<file path="src/rtl/fetch_ctrl.sv">
// fetch_ctrl: fetch-stage program counter and fetch/decode pipeline register.
// Applies redirect / bubble / stall requests with fixed priority, and keeps
// debug counters (bubbles, branch hazards) plus a sticky stall watchdog.
module fetch_ctrl #(
  parameter logic [31:0] RESET_PC  = 32'h00000000,
  parameter logic [31:0] NOP_INSTR = 32'h00000000,
  parameter int unsigned MAX_STALL = 15
) (
  input  logic        clk,
  input  logic        rst,
  input  logic        need_nop,
  input  logic        pc_stall,
  input  logic        branch_hazard,
  input  logic        redirect_valid,
  input  logic [0:31] redirect_pc,
  input  logic [0:31] imem_instr,
  output logic [0:31] fetch_pc,
  output logic [0:31] fetch_pc_plus_4,
  output logic [0:31] decode_instr,
  output logic [0:31] decode_pc_plus_4,
  output logic        decode_valid,
  output logic [0:15] bubble_count,
  output logic [0:15] hazard_count,
  output logic        stall_timeout
);

  typedef enum logic [1:0] {
    RUN   = 2'd0,
    STALL = 2'd1,
    FLUSH = 2'd2
  } state_t;

  state_t      state;
  state_t      state_next;
  logic [3:0]  stall_cnt;
  logic        hold;
  logic        hold_cycle;
  logic [4:0]  stall_cnt_inc;

  // A redirect overrides any stall request, so only hold without redirect
  // counts as a stall cycle.
  assign hold            = pc_stall | need_nop;
  assign hold_cycle      = hold & ~redirect_valid;
  assign fetch_pc_plus_4 = fetch_pc + 32'd4;
  assign stall_cnt_inc   = {1'b0, stall_cnt} + 5'd1;

  // FSM state register
  always_ff @(posedge clk or posedge rst) begin
    if (rst) begin
      state <= RUN;
    end else begin
      state <= state_next;
    end
  end

  // FSM next state: the state just mirrors this cycle's dominant request
  always_comb begin
    state_next = RUN;
    if (redirect_valid) begin
      state_next = FLUSH;
    end else if (hold) begin
      state_next = STALL;
    end
  end

  // PC and fetch/decode register, priority redirect > bubble > stall > advance
  always_ff @(posedge clk or posedge rst) begin
    if (rst) begin
      fetch_pc         <= RESET_PC;
      decode_instr     <= NOP_INSTR;
      decode_pc_plus_4 <= 32'd0;
      decode_valid     <= 1'b0;
    end else if (redirect_valid) begin
      // The instruction in fetch is on the wrong path: flush it.
      fetch_pc         <= redirect_pc;
      decode_instr     <= NOP_INSTR;
      decode_pc_plus_4 <= fetch_pc_plus_4;
      decode_valid     <= 1'b0;
    end else if (need_nop) begin
      // Bubble: decode_pc_plus_4 deliberately keeps its old value.
      decode_instr     <= NOP_INSTR;
      decode_valid     <= 1'b0;
    end else if (pc_stall) begin
      decode_instr     <= imem_instr;
      decode_pc_plus_4 <= fetch_pc_plus_4;
      decode_valid     <= 1'b1;
    end else begin
      fetch_pc         <= fetch_pc_plus_4;
      decode_instr     <= imem_instr;
      decode_pc_plus_4 <= fetch_pc_plus_4;
      decode_valid     <= 1'b1;
    end
  end

  // Stall watchdog: saturating run-length of hold cycles, sticky timeout flag
  always_ff @(posedge clk or posedge rst) begin
    if (rst) begin
      stall_cnt     <= 4'd0;
      stall_timeout <= 1'b0;
    end else if (hold_cycle) begin
      if (stall_cnt != 4'hF) begin
        stall_cnt <= stall_cnt + 4'd1;
      end
      if (32'(stall_cnt_inc) >= MAX_STALL) begin
        stall_timeout <= 1'b1;
      end
    end else begin
      stall_cnt <= 4'd0;
    end
  end

  // Debug event counters, both wrap naturally at 16 bits
  always_ff @(posedge clk or posedge rst) begin
    if (rst) begin
      bubble_count <= 16'd0;
      hazard_count <= 16'd0;
    end else begin
      if (redirect_valid | need_nop) begin
        bubble_count <= bubble_count + 16'd1;
      end
      if (branch_hazard) begin
        hazard_count <= hazard_count + 16'd1;
      end
    end
  end

endmodule

</file>
<file path="config.mk">
export PLATFORM = asap7
export DESIGN_NAME = fetch_ctrl
export DESIGN_NICKNAME = d
export VERILOG_FILES = /design/src/rtl/fetch_ctrl.sv
export SDC_FILE = /design/constraint.sdc
export NUM_CORES = 1
export LEC_CHECK = 0
export ABC_AREA = 1
export BUFFER_PORTS_ARGS = -buffer_cell BUFx2_ASAP7_75t_R
export CAP_MARGIN = 40
export CORE_AREA = 1 1 14.9 15.1
export CORNER = TC
export DETAILED_ROUTE_END_ITERATION = 10
export DIE_AREA = 0 0 15.9 16.1
export PLACE_DENSITY = 0.8
export REMOVE_ABC_BUFFERS = 1
export SKIP_LAST_GASP = 1
export SYNTH_ARGS = -nofsm -noshare
export SYNTH_HDL_FRONTEND = slang
export SYNTH_SLANG_ARGS = --single-unit
</file>
<file path="constraint.sdc">
# times in ps, capacitances in fF
create_clock -name clk -period 490 [get_ports clk]
set_clock_uncertainty 20 [all_clocks]
set_input_delay 0 -clock clk [delete_from_list [all_inputs] [get_ports clk]]
set_output_delay 0 -clock clk [all_outputs]
set_load 5 [all_outputs]
</file>
==> reports/metrics.yaml <==
pwr:
  p_per_area_nw_per_um2: 6900
  ir_worst_vdd_uv: 3910
  p_clk_share_pct: 30.6
  p_switching_uw: 467
  power.share.combinational_pct: 37.9
  leakagePower_nw: 116
  swShare_pct: 42.0
  pwr-share-seq_pct: 31.5
  p_int_uw: 644
grt:
  grt_pass1_vias: 8664
  grt_usage_pct: 13.7
  overflow: 0
  grt_pass1_wl_um: 4420
  grt_max_degree: 84
clocking:
  cts_max_path_buffers: 2
  cts-htree-levels: 4
  clkLatencyLatePin_ps: 89
  root_buffer: "BUFx4"
  cts_made_buffers: 17
  cts_tree: "done"
  clk_pin_slew_ps: 17
  clock_sink_count: 134
drt:
  wl_per_cell_um: 2.25
  m2_length_um: 932
  wl_m3_um: 1830
  wl_m4_um: 485
  post_drt_via_cell_ratio: 6.45
  via_count: 10200
  drt-total-wl_um: 3550
  post-route-drc-count: 0
  drtAntennaViolNets: 0
  drt_iter0_drc: 206
  firstDrtPassIters: 4
  top_layer: "M7"
status:
  status: "completed"
synthesis:
  syn-cell-area_um2: 103
  ys_seq_area_share_pct: 49.5
  avgSynthCellArea_um2: 0.142
  synth-warning-count: 1
  synth_cells: 725
  synth_cell_type_count: 34
  ys_ff_latch: 134
finish:
  layout.nets: 1534
  final_cell_mix: "605 x BUFx2, 156 x INVx1, 134 x DFFASRHQNx1, 134 x TIEHIx1, 70 x NOR2x1"
  final_util_pct: 84.7
  diodes: 0
  area_growth_pct: 57.0
  layout_commonest_cell: "BUFx2"
  layout-drive-gt1-share_pct: 51.5
  final-instance-count-excl-fill: 1579
setup_path:
  crit-reg2reg-capture: "fetch_pc[6]$_DFFE_PP0P_"
  cp-start-kind: "register"
  reg2reg_from: "fetch_pc[29]$_DFFE_PP0P_"
  worstRegToRegCells: 8
  crit_end: "fetch_pc_plus_4[6]"
  end_kind: "output pin"
  reg2reg_setup_slack_ps: 137
  crit_fanout: 8
  worstSetupStartpoint: "fetch_pc[29]$_DFFE_PP0P_"
  cp.arrival_ps: 398
  path_class: "register to output pin"
  critPathRequiredTime_ps: 470
flow_run:
  cap_violations: 0
floorplan:
  initial_utilization_pct: 53.9
  die_w_um: 15.9
  core_area_um2: 190
  num_io_pins: 232
  num_rows: 51
  dieHeight_um: 16.1
  die_area_um2: 256
placement:
  dp_hpwl_um: 1790
  place_inst: 1172
  gp_congestion: 0.591
  dpl_worst_slack_ps: 152
  numPortBuffers: 231
min_path:
  hp-class: "primary input to register"
sta:
  worst_slack_ps: 71.7
  setup_tns_ps: 0
  slew_viol_final: 0
  slew-limit-headroom_pct: 28.2
  tightest_slew_ps: 230
  period_share_pct: 85.4
  setup_viol: 0
  finalCriticalPeriod_ps: 418
  grt_setup_unrepaired: "false"
  fmax_mhz: 2390
  hold_viol: 0
cells in the mapped netlist:
master / number / area share (%)
AO21x2: 2 / 0.20
BUFx2: 19 / 1.3
AO22x1: 11 / 1.4
AO31x2: 1 / 0.23
OA211x2: 1 / 0.11
AND2x2: 43 / 3.7
AO32x1: 1 / 0.11
NAND2x2: 3 / 0.43
AO221x1: 2 / 0.28
BUFx6f: 1 / 0.14
OAI21x1: 27 / 3.1
AOI21x1: 17 / 1.9
TIEHIx1: 1 / 0.043
NAND3x1: 6 / 0.94
OR4x1: 2 / 0.20
AO21x1: 35 / 3.0
INVx2: 4 / 0.23
OR2x4: 3 / 0.34
DFFASRHQNx1: 134 / 49
NOR2x1: 70 / 6.0
NOR2x2: 4 / 0.57
XOR2x2: 39 / 6.1
XNOR2x2: 1 / 0.16
INVx1: 157 / 6.7
BUFx3: 4 / 0.34
OR2x2: 4 / 0.34
NOR3x1: 4 / 0.62
NAND2x1: 60 / 5.1
AOI22x1: 15 / 2.1
AND3x1: 37 / 3.2
OA21x2: 9 / 0.89
AND4x1: 2 / 0.20
OA22x2: 2 / 0.28
OR3x1: 4 / 0.34
metal layers:
metal	global-route usage, %	vias to the layer above
M5	5.65	2
M2	27.7	5292
M1	-	3562
M6	0	2
M4	4.62	219
M7	0	-
M3	29.0	1107
power groups by stage:
stage          Sequential [mW]  Clock (mW)  Combinational, mW
4_1_cts                  0.346       0.334              0.388
5_1_grt                  0.352       0.350              0.434
6_report                 0.350       0.340              0.421
3_5_place_dp             0.352           0              0.348
3_3_place_gp             0.352           0              0.345
2_1_floorplan            0.348           0              0.257
registers in the layout, summed over array words and instances, names as in the netlist:
register	count
decode_instr	32
decode_pc_plus_4	32
fetch_pc	32
bubble_count	16
hazard_count	16
stall_cnt	4
decode_valid	1
stall_timeout	1
critical path: stages, from the launching register on:
cell and delay (ps):
DFFASRHQNx1 86, NOR2x2 37, NAND2x2 33, NOR2x2 27, NAND2x2 34, OR2x4 36, NAND2x1 16, INVx1 12
BUFx2 28
layout make-up:
class,instances,area (um^2)
Fill cell,762,29.2
Tie cell,134,5.86
Multi-Input combinational cell,405,42.9
Sequential cell,134,50.8
Timing Repair Buffer,611,44.8
Inverter,161,7.14
Clock inverter,15,3.40
Clock buffer,17,3.37
Tap cell,102,2.97
worst min path at each step:
| stage | from | end | slack [ps] | cells after the start |
|---|---|---|---|---|
| global route | redirect_pc[12] | fetch_pc[12]$_DFFE_PP0P_ | 0.4 | 8 |
| CTS | imem_instr[6] | decode_instr[6]$_DFF_PP0_ | -38 | 5 |
| floorplan | redirect_pc[10] | fetch_pc[10]$_DFFE_PP0P_ | -14 | 2 |
| detailed placement | imem_instr[5] | decode_instr[5]$_DFF_PP0_ | 4 | 2 |
| finish | redirect_pc[12] | fetch_pc[12]$_DFFE_PP0P_ | 2 | 8 |
| global placement | imem_instr[25] | decode_instr[25]$_DFF_PP0_ | 3 | 2 |
cells by family (layout without fill, tap and decap cells):
kind of cell    after synthesis  count (layout)  synth area share [%]
compound gates              123             123                  13.6
xor+xnor                     40              40                  6.25
buf+inv                     185             804                  8.75
flops                       134             134                  49.5
other cells                   1             134                0.0426
simple gates                242             242                  21.9
per-stage QoR:
stage               total power, mW  area [um^2]  hold WS, ps
floorplan                     0.605          107        -14.2
global placement              0.697          127         3.49
detailed placement            0.700          127         3.71
CTS                            1.07          152        -38.3
global route                   1.14          161        0.412
finish                         1.11          161         2.15
timing repair:
item	in CTS	in global routing
hold buffers	243	132
hold endpoints to repair	195	63
setup buffers	0	0
(Power assumes the default switching activity.)
